--- src/rtl/fifo_out_arbiter_pkg.sv ---
// Flit-width constants shared with the router FIFOs, plus the pointer-width helper.
package fifo_out_arbiter_pkg;

  localparam int unsigned HDR_SZ     = 8;
  localparam int unsigned PL_SZ      = 16;
  localparam int unsigned ADDR_SZ    = 8;
  localparam int unsigned FLIT_W_DEF = HDR_SZ + PL_SZ + ADDR_SZ;
  localparam int unsigned CNT_W_DEF  = 16;

  // Bits needed to index n items; never below 1 so ports stay legal.
  function automatic int unsigned clog2(input int unsigned n);
    int unsigned r;
    r = 0;
    for (int unsigned v = n - 1; v > 0; v = v >> 1) begin
      r++;
    end
    return (r == 0) ? 1 : r;
  endfunction

endpackage

--- src/rtl/fifo_out_arbiter_rr_pick.sv ---
// Combinational rotating-priority picker: first set request at or after base, with wrap.
module fifo_out_arbiter_rr_pick
  import fifo_out_arbiter_pkg::*;
#(
  parameter int unsigned NREQ  = 4,
  parameter int unsigned PTR_W = clog2(NREQ)
) (
  input  logic [NREQ-1:0]  req_i,
  input  logic [PTR_W-1:0] base_i,
  output logic [NREQ-1:0]  gnt_onehot_o,
  output logic [PTR_W-1:0] gnt_idx_o,
  output logic             any_o
);

  localparam int unsigned IW = PTR_W + 1;

  // base + k never exceeds 2*NREQ-2, so one conditional subtract is an exact wrap.
  logic [IW-1:0] idx;

  always_comb begin
    gnt_onehot_o = '0;
    gnt_idx_o    = '0;
    any_o        = 1'b0;
    idx          = '0;
    for (int k = 0; k < int'(NREQ); k++) begin
      idx = {1'b0, base_i} + IW'(k);
      if (idx >= IW'(NREQ)) begin
        idx = idx - IW'(NREQ);
      end
      if (!any_o && req_i[idx[PTR_W-1:0]]) begin
        any_o                           = 1'b1;
        gnt_idx_o                       = idx[PTR_W-1:0];
        gnt_onehot_o[idx[PTR_W-1:0]]    = 1'b1;
      end
    end
  end

endmodule

--- src/rtl/fifo_out_arbiter.sv ---
// Output-port scheduler: round-robin pop of route-matched input FIFOs into a
// one-entry output register feeding the downstream FIFO.
module fifo_out_arbiter
  import fifo_out_arbiter_pkg::*;
#(
  parameter int unsigned NREQ   = 4,
  parameter int unsigned FLIT_W = FLIT_W_DEF,
  parameter int unsigned PTR_W  = clog2(NREQ),
  parameter int unsigned CNT_W  = CNT_W_DEF
) (
  input  logic                   clk,
  input  logic                   reset,
  input  logic [NREQ-1:0]        fifo_empty_i,
  input  logic [NREQ*FLIT_W-1:0] fifo_item_i,
  input  logic [NREQ-1:0]        route_match_i,
  output logic [NREQ-1:0]        fifo_read_o,
  input  logic                   out_full_i,
  output logic                   out_write_o,
  output logic [FLIT_W-1:0]      out_item_o,
  output logic [PTR_W-1:0]       grant_id_o,
  output logic [CNT_W-1:0]       flit_count_o
);

  logic [NREQ-1:0]   req, gnt_onehot;
  logic [PTR_W-1:0]  gnt_idx;
  logic              any_req;
  logic              can_load, xfer, pick;

  logic              out_valid_q, out_valid_d;
  logic [FLIT_W-1:0] out_item_q, out_item_d;
  logic [PTR_W-1:0]  grant_id_q, grant_id_d;
  logic [PTR_W-1:0]  rr_ptr_q, rr_ptr_d;
  logic [CNT_W-1:0]  flit_count_q, flit_count_d;

  assign req = ~fifo_empty_i & route_match_i;

  fifo_out_arbiter_rr_pick #(
    .NREQ  (NREQ),
    .PTR_W (PTR_W)
  ) u_rr_pick (
    .req_i        (req),
    .base_i       (rr_ptr_q),
    .gnt_onehot_o (gnt_onehot),
    .gnt_idx_o    (gnt_idx),
    .any_o        (any_req)
  );

  always_comb begin
    can_load     = !out_valid_q || !out_full_i;
    xfer         = out_valid_q && !out_full_i;
    pick         = can_load && any_req && !reset;
    fifo_read_o  = pick ? gnt_onehot : '0;

    out_valid_d  = out_valid_q;
    out_item_d   = out_item_q;
    grant_id_d   = grant_id_q;
    rr_ptr_d     = rr_ptr_q;
    flit_count_d = xfer ? flit_count_q + CNT_W'(1) : flit_count_q;

    if (pick) begin
      out_valid_d = 1'b1;
      grant_id_d  = gnt_idx;
      rr_ptr_d    = (gnt_idx == PTR_W'(NREQ - 1)) ? '0 : gnt_idx + PTR_W'(1);
      for (int i = 0; i < int'(NREQ); i++) begin
        if (gnt_onehot[i]) begin
          out_item_d = fifo_item_i[i*FLIT_W +: FLIT_W];
        end
      end
    end else if (xfer) begin
      // Drained with nothing to reload: item and grant id keep their last values.
      out_valid_d = 1'b0;
    end
  end

  always_ff @(posedge clk or posedge reset) begin
    if (reset) begin
      out_valid_q  <= 1'b0;
      out_item_q   <= '0;
      grant_id_q   <= '0;
      rr_ptr_q     <= '0;
      flit_count_q <= '0;
    end else begin
      out_valid_q  <= out_valid_d;
      out_item_q   <= out_item_d;
      grant_id_q   <= grant_id_d;
      rr_ptr_q     <= rr_ptr_d;
      flit_count_q <= flit_count_d;
    end
  end

  assign out_write_o  = out_valid_q;
  assign out_item_o   = out_item_q;
  assign grant_id_o   = grant_id_q;
  assign flit_count_o = flit_count_q;

endmodule

--- config.mk ---
export PLATFORM = asap7
export DESIGN_NAME = fifo_out_arbiter
export DESIGN_NICKNAME = d
export VERILOG_FILES = /design/src/rtl/fifo_out_arbiter_pkg.sv /design/src/rtl/fifo_out_arbiter_rr_pick.sv /design/src/rtl/fifo_out_arbiter.sv
export SDC_FILE = /design/constraint.sdc
export NUM_CORES = 1
export LEC_CHECK = 0
export BUFFER_PORTS_ARGS = -buffer_cell BUFx2_ASAP7_75t_R
export CAP_MARGIN = 10
export CORE_UTILIZATION = 47
export CORNER = BC
export CTS_CLUSTER_DIAMETER = 8
export CTS_CLUSTER_SIZE = 28
export DETAILED_ROUTE_END_ITERATION = 7
export PLACE_DENSITY_LB_ADDON = 0.05
export SLEW_MARGIN = 30
export SYNTH_ARGS = -nofsm -noshare
export SYNTH_HDL_FRONTEND = slang
export SYNTH_SLANG_ARGS = --single-unit
--- constraint.sdc ---
# times in ps, capacitances in fF
create_clock -name clk -period 280 [get_ports clk]
set_input_delay 42 -clock clk [delete_from_list [all_inputs] [get_ports clk]]
set_output_delay 42 -clock clk [all_outputs]
set_load 2 [all_outputs]
--- asap7_excerpts/config.mk ---
# Some lines of asap7/config.mk
# A value set with ?= is a default, which the design's own settings replace.
export DONT_USE_CELLS          = *x1p*_ASAP7* *xp*_ASAP7*
export DONT_USE_CELLS          += SDF* ICG*
export IO_PLACER_H             ?= M4
export IO_PLACER_V             ?= M5
export MIN_ROUTING_LAYER       ?= M2
export MIN_CLK_ROUTING_LAYER   ?= M4
export MAX_ROUTING_LAYER       ?= M7
--- asap7_excerpts/tech.lef ---
# Some lines of asap7/lef/asap7_tech_1x_201209.lef
LAYER M2
  TYPE ROUTING ;
  DIRECTION HORIZONTAL ;
  WIDTH 0.018 ;
  PITCH 0.045 0.036 ;
END M2
LAYER M3
  TYPE ROUTING ;
  DIRECTION VERTICAL ;
  PITCH 0.036 ;
  WIDTH 0.018 ;
END M3
LAYER M4
  TYPE ROUTING ;
  DIRECTION HORIZONTAL ;
  PITCH 0.048 ;
  WIDTH 0.024 ;
END M4
LAYER M5
  TYPE ROUTING ;
  DIRECTION VERTICAL ;
  PITCH 0.048 ;
  WIDTH 0.024 ;
END M5
LAYER M6
  TYPE ROUTING ;
  DIRECTION HORIZONTAL ;
  PITCH 0.064 ;
  WIDTH 0.032 ;
END M6
LAYER M7
  TYPE ROUTING ;
  DIRECTION VERTICAL ;
  PITCH 0.064 ;
  WIDTH 0.032 ;
  TYPE ROUTING ;
  DIRECTION VERTICAL ;
END M7
# Some lines of asap7/lef/asap7sc7p5t_28_R_1x_220121a.lef
SITE asap7sc7p5t
  CLASS CORE ;
  SIZE 0.054 BY 0.270 ;
END asap7sc7p5t
--- asap7_excerpts/setRC.tcl ---
# Some lines of asap7/setRC.tcl
# kohm/um and fF/um, for estimates until the routed wires are extracted.
set_layer_rc -layer M2 -resistance 4.62311E-02 -capacitance 1.84542E-01
set_layer_rc -layer M3 -resistance 3.63251E-02 -capacitance 1.53955E-01
set_layer_rc -layer M4 -resistance 2.03083E-02 -capacitance 1.89434E-01
set_layer_rc -layer M5 -resistance 1.93005E-02 -capacitance 1.71593E-01
set_layer_rc -layer M6 -resistance 1.18619E-02 -capacitance 1.76146E-01
set_layer_rc -layer M7 -resistance 1.25311E-02 -capacitance 1.47030E-01
set_wire_rc -signal -resistance 3.23151E-02 -capacitance 1.73323E-01
set_wire_rc -clock -resistance 5.13971E-02 -capacitance 1.44549E-01
--- asap7_excerpts/cells.lib ---
/* An excerpt, not the whole library; the values are those that the flow read. Cells: for some kinds
   of gate, the type with the most instances after synthesis (run 1). Some cells of the worst setup
   path after layout (run 1) are included. Some of that path's arcs have their delay table, in full.
   The other tables are samples, cut to their first index points. All files have the units and
   conditions of the first. Everything else is left out. */
/* asap7/lib/NLDM/asap7sc7p5t_AO_RVT_FF_nldm_211120.lib.gz */
library (asap7sc7p5t_AO_RVT_FF_nldm_211120) {
  delay_model : table_lookup;
  capacitive_load_unit (1,ff);
  leakage_power_unit : "1pW";
  time_unit : "1ps";
  voltage_unit : "1V";
  nom_temperature : 0;
  nom_voltage : 0.77;
  operating_conditions (PVT_0P77V_0C) {
    process : 1;
    temperature : 0;
    voltage : 0.77;
  }
  lu_table_template (delay_template_7x7_x1) {
    variable_1 : input_net_transition;
    variable_2 : total_output_net_capacitance;
  }
  cell (AOI21x1_ASAP7_75t_R) {
    area : 0.11664;
    pin (Y) {
      direction : output;
      function : "(!A1 * !B) + (!A2 * !B)";
      timing () {
        related_pin : "A2";
        timing_sense : negative_unate;
        timing_type : combinational;
        cell_rise (delay_template_7x7_x1) {
          index_1 ("5, 10, 20, 40, 80, 160, 320");
          index_2 ("0.36, 0.72, 1.44, 2.88, 5.76, 11.52, 23.04");
          values ( \
            "6.61904, 7.57595, 9.43794, 13.1391, 20.4504, 35.0378, 64.2007", \
            "7.76555, 8.77546, 10.6628, 14.3608, 21.6687, 36.3202, 65.4578", \
            "9.39493, 10.5845, 12.7651, 16.7629, 24.143, 38.7732, 67.8957", \
            "11.7534, 13.1869, 15.8286, 20.4805, 28.7235, 43.594, 72.5818", \
            "15.2158, 17.0023, 20.3459, 26.1667, 36.0269, 52.7429, 82.5106", \
            "20.6427, 22.9044, 27.1395, 34.3163, 46.5634, 66.3428, 100.886", \
            "29.273, 32.1719, 37.6842, 47.0505, 62.379, 87.3435, 128.041" \
          );
        }
      }
    }
    pin (A1) {
      direction : input;
      capacitance : 1.23979;
      rise_capacitance : 1.22328;
      fall_capacitance : 1.23979;
    }
    pin (A2) {
      direction : input;
      capacitance : 1.08977;
      rise_capacitance : 1.08884;
      fall_capacitance : 1.08977;
    }
    pin (B) {
      direction : input;
      capacitance : 1.24162;
      rise_capacitance : 1.24162;
      fall_capacitance : 1.23913;
    }
  }
}
/* asap7/lib/NLDM/asap7sc7p5t_INVBUF_RVT_FF_nldm_220122.lib.gz */
library (asap7sc7p5t_INVBUF_RVT_FF_nldm_211120) {
  lu_table_template (delay_template_7x7_x1) {
    variable_1 : input_net_transition;
    variable_2 : total_output_net_capacitance;
  }
  cell (BUFx4f_ASAP7_75t_R) {
    area : 0.11664;
    pin (Y) {
      direction : output;
      function : "A";
      timing () {
        related_pin : "A";
        timing_sense : positive_unate;
        timing_type : combinational;
        cell_rise (delay_template_7x7_x1) {
          index_1 ("5, 10, 20, 40, 80, 160, 320");
          index_2 ("2.88, 5.76, 11.52, 23.04, 46.08, 92.16, 184.32");
          values ( \
            "12.3425, 14.6753, 18.7598, 26.5801, 41.9685, 72.6494, 133.942", \
            "13.8758, 16.171, 20.2855, 28.1012, 43.4944, 74.1824, 135.469", \
            "16.5135, 18.815, 22.9114, 30.6994, 46.1162, 76.8044, 138.095", \
            "20.0382, 22.4149, 26.6022, 34.4183, 49.7349, 80.5234, 141.855", \
            "24.6329, 27.1057, 31.3138, 39.1636, 54.6129, 85.3131, 146.661", \
            "30.3348, 32.9988, 37.4095, 45.1597, 60.6023, 91.2461, 152.452", \
            "36.7901, 39.8875, 44.6606, 52.694, 67.7352, 98.6292, 159.502" \
          );
        }
      }
    }
    pin (A) {
      direction : input;
      capacitance : 1.08995;
      rise_capacitance : 1.08995;
      fall_capacitance : 1.08939;
    }
  }
  cell (INVx1_ASAP7_75t_R) {
    area : 0.04374;
    leakage_power () {
      value : 32.6162;
    }
    pin (Y) {
      direction : output;
      function : "!A";
    }
    pin (A) {
      direction : input;
      capacitance : 0.683716;
      rise_capacitance : 0.683678;
      fall_capacitance : 0.683716;
    }
  }
}
/* asap7/lib/NLDM/asap7sc7p5t_SIMPLE_RVT_FF_nldm_211120.lib.gz */
library (asap7sc7p5t_SIMPLE_RVT_FF_nldm_250407) {
  power_lut_template (power_template_7x7) {
    variable_1 : input_transition_time;
    variable_2 : total_output_net_capacitance;
  }
  cell (AND2x2_ASAP7_75t_R) {
    area : 0.08748;
    cell_leakage_power : 91.3895;
    leakage_power () {
      value : 91.3895;
    }
    pin (Y) {
      direction : output;
      function : "(A * B)";
      internal_power () {
        related_pin : "B";
        rise_power (power_template_7x7) {
          index_1 ("5, 10");
          index_2 ("1.44, 2.88, 5.76");
          values ( \
            "0.577474, 0.596758, 0.615319", \
            "0.568742, 0.585598, 0.606037" \
          );
        }
      }
    }
    pin (A) {
      direction : input;
      capacitance : 0.565527;
      rise_capacitance : 0.565527;
      fall_capacitance : 0.554236;
    }
    pin (B) {
      direction : input;
      capacitance : 0.577011;
      rise_capacitance : 0.576139;
      fall_capacitance : 0.577011;
    }
  }
}
/* asap7/lib/NLDM/asap7sc7p5t_SEQ_RVT_FF_nldm_220123.lib */
library (asap7sc7p5t_SEQ_RVT_FF_nldm_220123) {
  power_lut_template (passive_power_template_7x1) {
    variable_1 : input_transition_time;
  }
  cell (DFFASRHQNx1_ASAP7_75t_R) {
    area : 0.37908;
    leakage_power () {
      value : 190.671;
    }
    pin (QN) {
      direction : output;
      function : "IQN";
    }
    pin (CLK) {
      direction : input;
      capacitance : 0.503152;
      rise_capacitance : 0.503152;
      fall_capacitance : 0.502958;
      internal_power () {
        when : "(!D * !RESETN * !SETN * !QN)";
        rise_power (passive_power_template_7x1) {
          index_1 ("5, 10, 20");
          values ( \
            "0.3345, 0.32966, 0.324972" \
          );
        }
      }
    }
    pin (D) {
      direction : input;
      capacitance : 0.623429;
      rise_capacitance : 0.623429;
      fall_capacitance : 0.620511;
    }
    pin (RESETN) {
      direction : input;
      capacitance : 0.802909;
      rise_capacitance : 0.802909;
      fall_capacitance : 0.800303;
    }
    pin (SETN) {
      direction : input;
      capacitance : 1.16446;
      rise_capacitance : 1.16211;
      fall_capacitance : 1.16446;
    }
    ff (IQN,IQNN) {
      clear : "!SETN";
      clocked_on : "CLK";
      next_state : "!D";
      preset : "!RESETN";
    }
  }
}
Use of the excerpt's cells after synthesis (run 1).
Cells by type: INVx1 (number 59, total area 2.581 um2); DFFASRHQNx1 (number 53, total area 20.091 um2); AND2x2 (number 43, total area 3.762 um2); AOI21x1 (number 3, total area 0.350 um2); types not in the excerpt (21) (number 269, total area 32.149 um2); all cells (number 427, total area 58.932 um2).

Cell delays on the worst setup path of the routed design (run 1). With extracted wires. A load is pins plus wire; the timer also models wire resistance, so a delay can differ from the table's value at that load.

Path type: register to output. Clock arrival at the launching flip-flop: 44.5 ps.

Arcs: DFFASRHQNx1 (arc CLK->QN, edges rise->fall, wire delay to the input 0.0 ps, slew at the input 23.1 ps, fanout 2, output load 2.44 fF, arc delay 49.7 ps, output arrival 94.2 ps); BUFx3 (arc A->Y, edges fall->fall, wire delay to the input 0.3 ps, slew at the input 25.1 ps, fanout 6, output load 5.45 fF, arc delay 21.8 ps, output arrival 116.3 ps); OR3x1 (arc A->Y, edges fall->fall, wire delay to the input 0.9 ps, slew at the input 13.5 ps, fanout 1, output load 1.12 fF, arc delay 21.7 ps, output arrival 138.8 ps); AOI21x1 (arc A2->Y, edges fall->rise, wire delay to the input 0.0 ps, slew at the input 10.6 ps, fanout 2, output load 2.47 fF, arc delay 13.4 ps, output arrival 152.2 ps); OR3x1 (arc B->Y, edges rise->rise, wire delay to the input 0.2 ps, slew at the input 21.4 ps, fanout 2, output load 1.97 fF, arc delay 17.8 ps, output arrival 170.2 ps); BUFx4f (arc A->Y, edges rise->rise, wire delay to the input 0.1 ps, slew at the input 14.5 ps, fanout 21, output load 15.48 fF, arc delay 22.2 ps, output arrival 192.5 ps); AND3x1 (arc B->Y, edges rise->rise, wire delay to the input 1.2 ps, slew at the input 29.1 ps, fanout 1, output load 0.72 fF, arc delay 20.8 ps, output arrival 214.6 ps); BUFx2 (arc A->Y, edges rise->rise, wire delay to the input 0.1 ps, slew at the input 9.8 ps, fanout 1, output load 2.26 fF, arc delay 15.5 ps, output arrival 230.1 ps).

Data arrival time: 230.4 ps. Required time: 238.0 ps. Slack: 7.6 ps.

==> impl_results.md, run 1 <==
- Status: complete, no violations
- Antenna cell count: 0
- Nets: 797
- Dpl cells: 732
- Maxcap violations: 0
- Max-slew headroom: 58.5%
- Die Span Y: 13.2 um
- Final instance area: 77.4 um2
- Maximum number of pins on one net before global-route repair: 54
- Total setup buffers inserted after CTS: 0
- Clk buf depth: 2
- Sw power: 460 uW
- Seq pwr share: 33.7%
- Core area: 123 um2
- Routed WL: 1620 um
- TNS Setup: 0 ps
- Slew @ Worst Pin: 133 ps
- First-pass GRT wire length: 2490 um
- WL M2: 558 um
- RD Place Congestion: 0.550
- Flop2flop setup slack: 27 ps
- Share of cells above drive strength 1: 48.1%
- TritonCTS Buffers: 5
- WL M4: 214 um
- Mapped cell area: 58.9 um2
- RSZ-0062 raised after global routing: no
- Pwr/cell area: 15800 nW/um2
- Cell Int Power: 762 uW
- Pre-CTS WS: 22.7 ps
- Vias per Instance: 7.18
- Final hold vios: 0
- Crit start category: flop
- H-Tree Depth: 2
- Clock Latency Late Sink: 46 ps
- Asr flop ratio synth: 100%
- Maximum fanout along the worst path: 21
- Setup WS post-layout: 7.58 ps
- CP arrival: 230 ps
- Maximum clock rate: 3.67 GHz
- Worst EP required: 238 ps
- Setup Viol. Count Final: 0
- CTS Root Cell: BUFx4
- Clock network power share: 14.1%
- Final period utilization: 97.3%
- Post-DRT Antenna Nets: 0
- Yosys reg bits: 53
- Min-Delay Path Class: primary input to flop
- Net Sw Frac: 37.6%
- # IOs: 194
- Non-filler instance count after layout: 741
- Grt total ovfl: 0
- YS warnings: 1
- Fin crit period: 272 ps
- Post-layout util: 62.9%
- Pre-antenna DRT Iters: 4
- Final slew viol count: 0
- CP endpoint kind: output port
- Post-DP HPWL: 1200 um
- Layout Area Growth over Synthesis: 31.4%
- Clock Skew: 3.95 ps
- Avg Cell Area, Syn: 0.138 um2
- Die area: 174 um2
- Initial core utilization: 47.9%
- Wire length on M3: 737 um
- DP Area: 76.3 um2
- Clock Sinks: 53
- Netlist cell types: 25
- Synth Flop Type: DFFASRHQNx1
- Leak: 0.0363 uW
- Max VDD drop: 0.00667 V
- Via total after detailed routing: 5320
- DRC: 0
- Routed wire length per instance: 2.18 um
- Synth Instances: 427
- Reg clk slew, reported paths: 24 ps
- Input/output buffers: 193
- Part of the Yosys area used for sequential elements: 34.1%
- CTS tree: built
- Combinational power share: 52.2%
- Crit path kind: flop to output port
- Total Routing Usage GR: 11.0%
- Die X: 13.2 um
- Initial DRC Count: 157
- Number of global-route vias before repair: 5092
- Row cnt: 41
-- timing repair --
item                                    CTS  global route
gates resized for setup                   0             2
hold buffers                              0             0
endpoints found under the setup margin    0             2
-- per-layer routing --
metal / share of wire, % / global-route usage [%] / up-vias
M5: 6.7 / 5.04 / 0
M3: 46 / 21.1 / 480
M6: 0 / 0 / 0
M2: 34 / 23.9 / 2758
M1: - / - / 1967
M4: 13 / 4.27 / 115
M7: 0 / 0 / -
-- through the flow --
step,power (uW),hold slack [ps]
5_1_grt,1270,11.3
4_1_cts,1220,12.4
3_5_place_dp,1060,41.9
2_1_floorplan,878,44.3
6_report,1220,12.9
3_3_place_gp,1050,42.0
-- Yosys cell counts, types with 2 or more instances --
master,instances,area (um2)
AO21x1,35,3.06
NAND2x1,5,0.437
XNOR2x2,8,1.28
NOR3x1,2,0.321
OR3x1,7,0.612
AO22x1,2,0.262
XNOR2x1,4,0.700
AND3x1,39,3.41
OR2x2,2,0.175
AOI21x1,3,0.350
OR4x1,4,0.408
DFFASRHQNx1,53,20.1
OA21x2,9,0.919
OAI21x1,8,0.933
INVx1,59,2.58
AO31x2,32,7.46
AO221x1,32,4.67
AND2x2,43,3.76
BUFx2,41,2.99
AO32x1,34,3.97
-- area by class of cell --
cell class / instances / area (um2)
well taps: 82 / 2.39
inverters: 59 / 2.60
flip-flops and latches: 53 / 20.1
clock buffers: 6 / 0.744
tie cells: 53 / 2.32
multi-input cells: 273 / 33.2
clock inverters: 2 / 0.190
repair buffers: 213 / 15.9
fillers: 687 / 45.7
-- power by group through the flow --
stage	Sequential [uW]	Clock [uW]	Combinational [uW]
2_1_floorplan	414	0	464
3_3_place_gp	418	0	632
3_5_place_dp	419	0	637
4_1_cts	411	176	638
5_1_grt	415	183	666
6_report	411	173	638
-- layout by cell type (no fill, tap or decap), types with 7 or more instances in the layout --
master / Yosys / layout
AO21x1: 35 / 35
INVx1: 59 / 58
AO221x1: 32 / 32
BUFx3: 0 / 18
AO31x2: 32 / 32
AND3x1: 39 / 39
XNOR2x2: 8 / 8
OA21x2: 9 / 10
OAI21x1: 8 / 8
BUFx2: 41 / 193
AO32x1: 34 / 34
OR3x1: 7 / 7
DFFASRHQNx1: 53 / 53
TIEHIx1: 1 / 53
AND2x2: 43 / 43
-- state kept, by name (all words and copies together) (netlist names) --
signal and flops:
out_item_o 32, flit_count_o 16, grant_id_o 2, rr_ptr_q 2, out_write_o 1
-- worst paths after layout --
check | depth (start not counted) | from | end
setup / recovery | 7 | rr_ptr_q[1] | fifo_read_o[2]
hold / removal | 2 | out_full_i | out_write_o
setup reg to reg | 6 | out_write_o | flit_count_o[15]
hold reg to reg | 2 | flit_count_o[15] | flit_count_o[15]
max in group asynchronous | 3 | reset | out_item_o[11]
min in group asynchronous | 3 | reset | flit_count_o[0]
-- worst max-delay path: stages, from the launching register on --
cell         delay, ps
DFFASRHQNx1         50
BUFx3               22
OR3x1               22
AOI21x1             13
OR3x1               18
BUFx4f              22
AND3x1              21
BUFx2               16
-- cell families (layout without fill, tap and decap cells) --
| kind of cell | count (synthesis) | in the layout | synth area share, % |
|---|---|---|---|
| xor+xnor | 12 | 12 | 3.36 |
| simple gates | 104 | 104 | 15.8 |
| compound gates | 156 | 157 | 36.9 |
| buf+inv | 101 | 280 | 9.70 |
| flops | 53 | 53 | 34.1 |
| other cells | 1 | 53 | 0.0742 |
(Power assumes the default switching activity.)
==> run 2, diff against run 1 <==
--- a/config.mk
+++ b/config.mk
@@ -16,4 +16,6 @@
 export SLEW_MARGIN = 30
 export SYNTH_ARGS = -nofsm -noshare
 export SYNTH_HDL_FRONTEND = slang
+export SYNTH_HIERARCHICAL = 1
+export SYNTH_MINIMUM_KEEP_SIZE = 0
 export SYNTH_SLANG_ARGS = --single-unit
==> impl_results.md, run 2 <==
- CP endpoint kind: output port
- Maximum fanout along the worst path: 29
- Antenna cell count: 0
- Maximum number of pins on one net before global-route repair: 55
- Clk buf depth: 2
- Count leader, synth: AO21x1
- DP Area: 69.6 um2
- Max reg flops: 32
- Total Routing Usage GR: 10.6%
- Status: complete, no violations
- CTS Root Cell: BUFx2
- Mapped cell area: 52.0 um2
- Post-DP HPWL: 1090 um
- Number of global-route vias before repair: 4837
- CP arrival: 236 ps
- Dpl cells: 697
- Asr flop ratio synth: 100%
- Area fraction of the dominant cell type after synthesis: 38.6%
- Post-DRT Antenna Nets: 0
- Post-layout util: 65.8%
- Vias per Instance: 6.70
- TritonCTS Buffers: 5
- Synth area leader: DFFASRHQNx1
- Via total after detailed routing: 4755
- Fin crit period: 278 ps
- Reg clk slew, reported paths: 38 ps
- Setup WS post-layout: 2.39 ps
- Row cnt: 38
- RD Place Congestion: 0.545
- Pwr/cell area: 20100 nW/um2
- Part of the Yosys area used for sequential elements: 38.6%
- Synth top area cells: DFFASRHQNx1 (39%), AO21x1 (12%), AO222x2 (11%)
- Nets: 772
- Routed wire length per instance: 1.94 um
- H-Tree Depth: 2
- Clock Latency Late Sink: 44 ps
- DRC: 0
- Worst EP required: 238 ps
- Pre-antenna DRT Iters: 3
- Netlist cell types: 30
- Hold buffers post-CTS: 0
- Die area: 157 um2
- Synth Instances: 392
- Leak: 0.0356 uW
- Routed WL: 1380 um
- Maxcap violations: 0
- Commonest cells in the netlist: AO21x1 (71), INVx1 (65), DFFASRHQNx1 (53)
- Min-Delay Path Class: primary input to flop
- Core area: 107 um2
- Setup Viol. Count Final: 0
- Most frequent cells in the layout: BUFx2 (198), AO21x1 (71), INVx1 (63)
- # IOs: 194
- Grt total ovfl: 0
- Die X: 12.5 um
- Max-slew headroom: 62.4%
- Maximum clock rate: 3.60 GHz
- CTS tree: built
- Clock Sinks: 53
- Input/output buffers: 193
- Final instance area: 70.7 um2
- Crit start category: flop
- Pre-CTS WS: 20.6 ps
- Layout Area Growth over Synthesis: 36.0%
- Final period utilization: 99.1%
- Final hold vios: 0
- Synth Flop Type: DFFASRHQNx1
- YS warnings: 33
- Slew @ Worst Pin: 120 ps
- Final slew viol count: 0
- Share of cells above drive strength 1: 56.3%
- First-pass GRT wire length: 2150 um
- Crit path kind: flop to output port
- Avg Cell Area, Syn: 0.133 um2
- Max VDD drop: 0.00656 V
- Commonest non-fill, non-tap cell in the layout: BUFx2
- Initial core utilization: 48.4%
- Die Span Y: 12.5 um
- Initial DRC Count: 118
- Clock Skew: 4.27 ps
- Yosys reg bits: 53
- Non-filler instance count after layout: 710
## run 2: worst paths after layout
path,startpoint,to,slack [ps],cells after the start
max,rr_ptr_q[1],fifo_read_o[3],2,6
min,out_full_i,out_write_o,10,2
max reg2reg,rr_ptr_q[1],out_item_o[18],29,8
min reg2reg,flit_count_o[13],flit_count_o[13],49,2
max in group asynchronous,reset,out_item_o[30],218,3
min in group asynchronous,reset,flit_count_o[0],30,3
## run 2: layout make-up
| type | count | area [um2] |
|---|---|---|
| Multi-Input combinational cell | 241 | 26.4 |
| Fill cell | 625 | 36.8 |
| Sequential cell | 53 | 20.1 |
| Tie cell | 53 | 2.32 |
| Clock inverter | 3 | 0.262 |
| Tap cell | 76 | 2.22 |
| Clock buffer | 5 | 0.365 |
| Inverter | 68 | 3.15 |
| Timing Repair Buffer | 211 | 15.9 |
## run 2: repair_timing
item / CTS / global route
resized for setup: 2 / 0
setup buffers: 0 / 5
pin swaps: 0 / 1
endpoints found under the setup margin: 1 / 1
endpoints found under the hold margin: 0 / 0
## run 2: kinds of logic (layout without fill, tap and decap cells)
kind of cell	count (synthesis)	count (layout)	synth area share, %
other	1	53	0.0841
buffers and inverters	97	287	10.5
DFF	53	53	38.6
xor gates and xnor gates	13	13	4.15
AOI/OAI and AO/OA	159	159	34.6
and+or+nand+nor	69	69	12.0
## run 2: report_power, final
part	total (uW)	internal [uW]	switching, uW	leakage (uW)
Clock	132	33.0	99.0	0.000413
Sequential	504	444	59.6	0.00642
Combinational	788	425	363	0.0288
Total	1420	903	521	0.0356
## run 2: through the flow
stage                     TNS [ps]  hold WS [ps]  total power [uW]
after CTS                        0          9.43              1420
final                            0          10.4              1420
after detailed placement         0          49.1              1290
after global placement           0          46.0              1280
after global routing        -0.247          7.77              1470
after floorplan                  0          45.4              1080
## run 2: critical path, stage by stage, from the launching register on
cell	delay, ps
DFFASRHQNx1	51
INVx3	15
AO21x1	18
OA211x2	32
BUFx6f	19
AND2x2	26
BUFx2	15
## run 2: metal layers
layer  up-vias  global-route usage, %  wire [um]
M7           -                      0          0
M6           0                      0          0
M5           0                   4.33        109
M4         114                   5.94        196
M3         363                   21.5        644
M2        2485                   20.5        425
M1        1793                      -          -
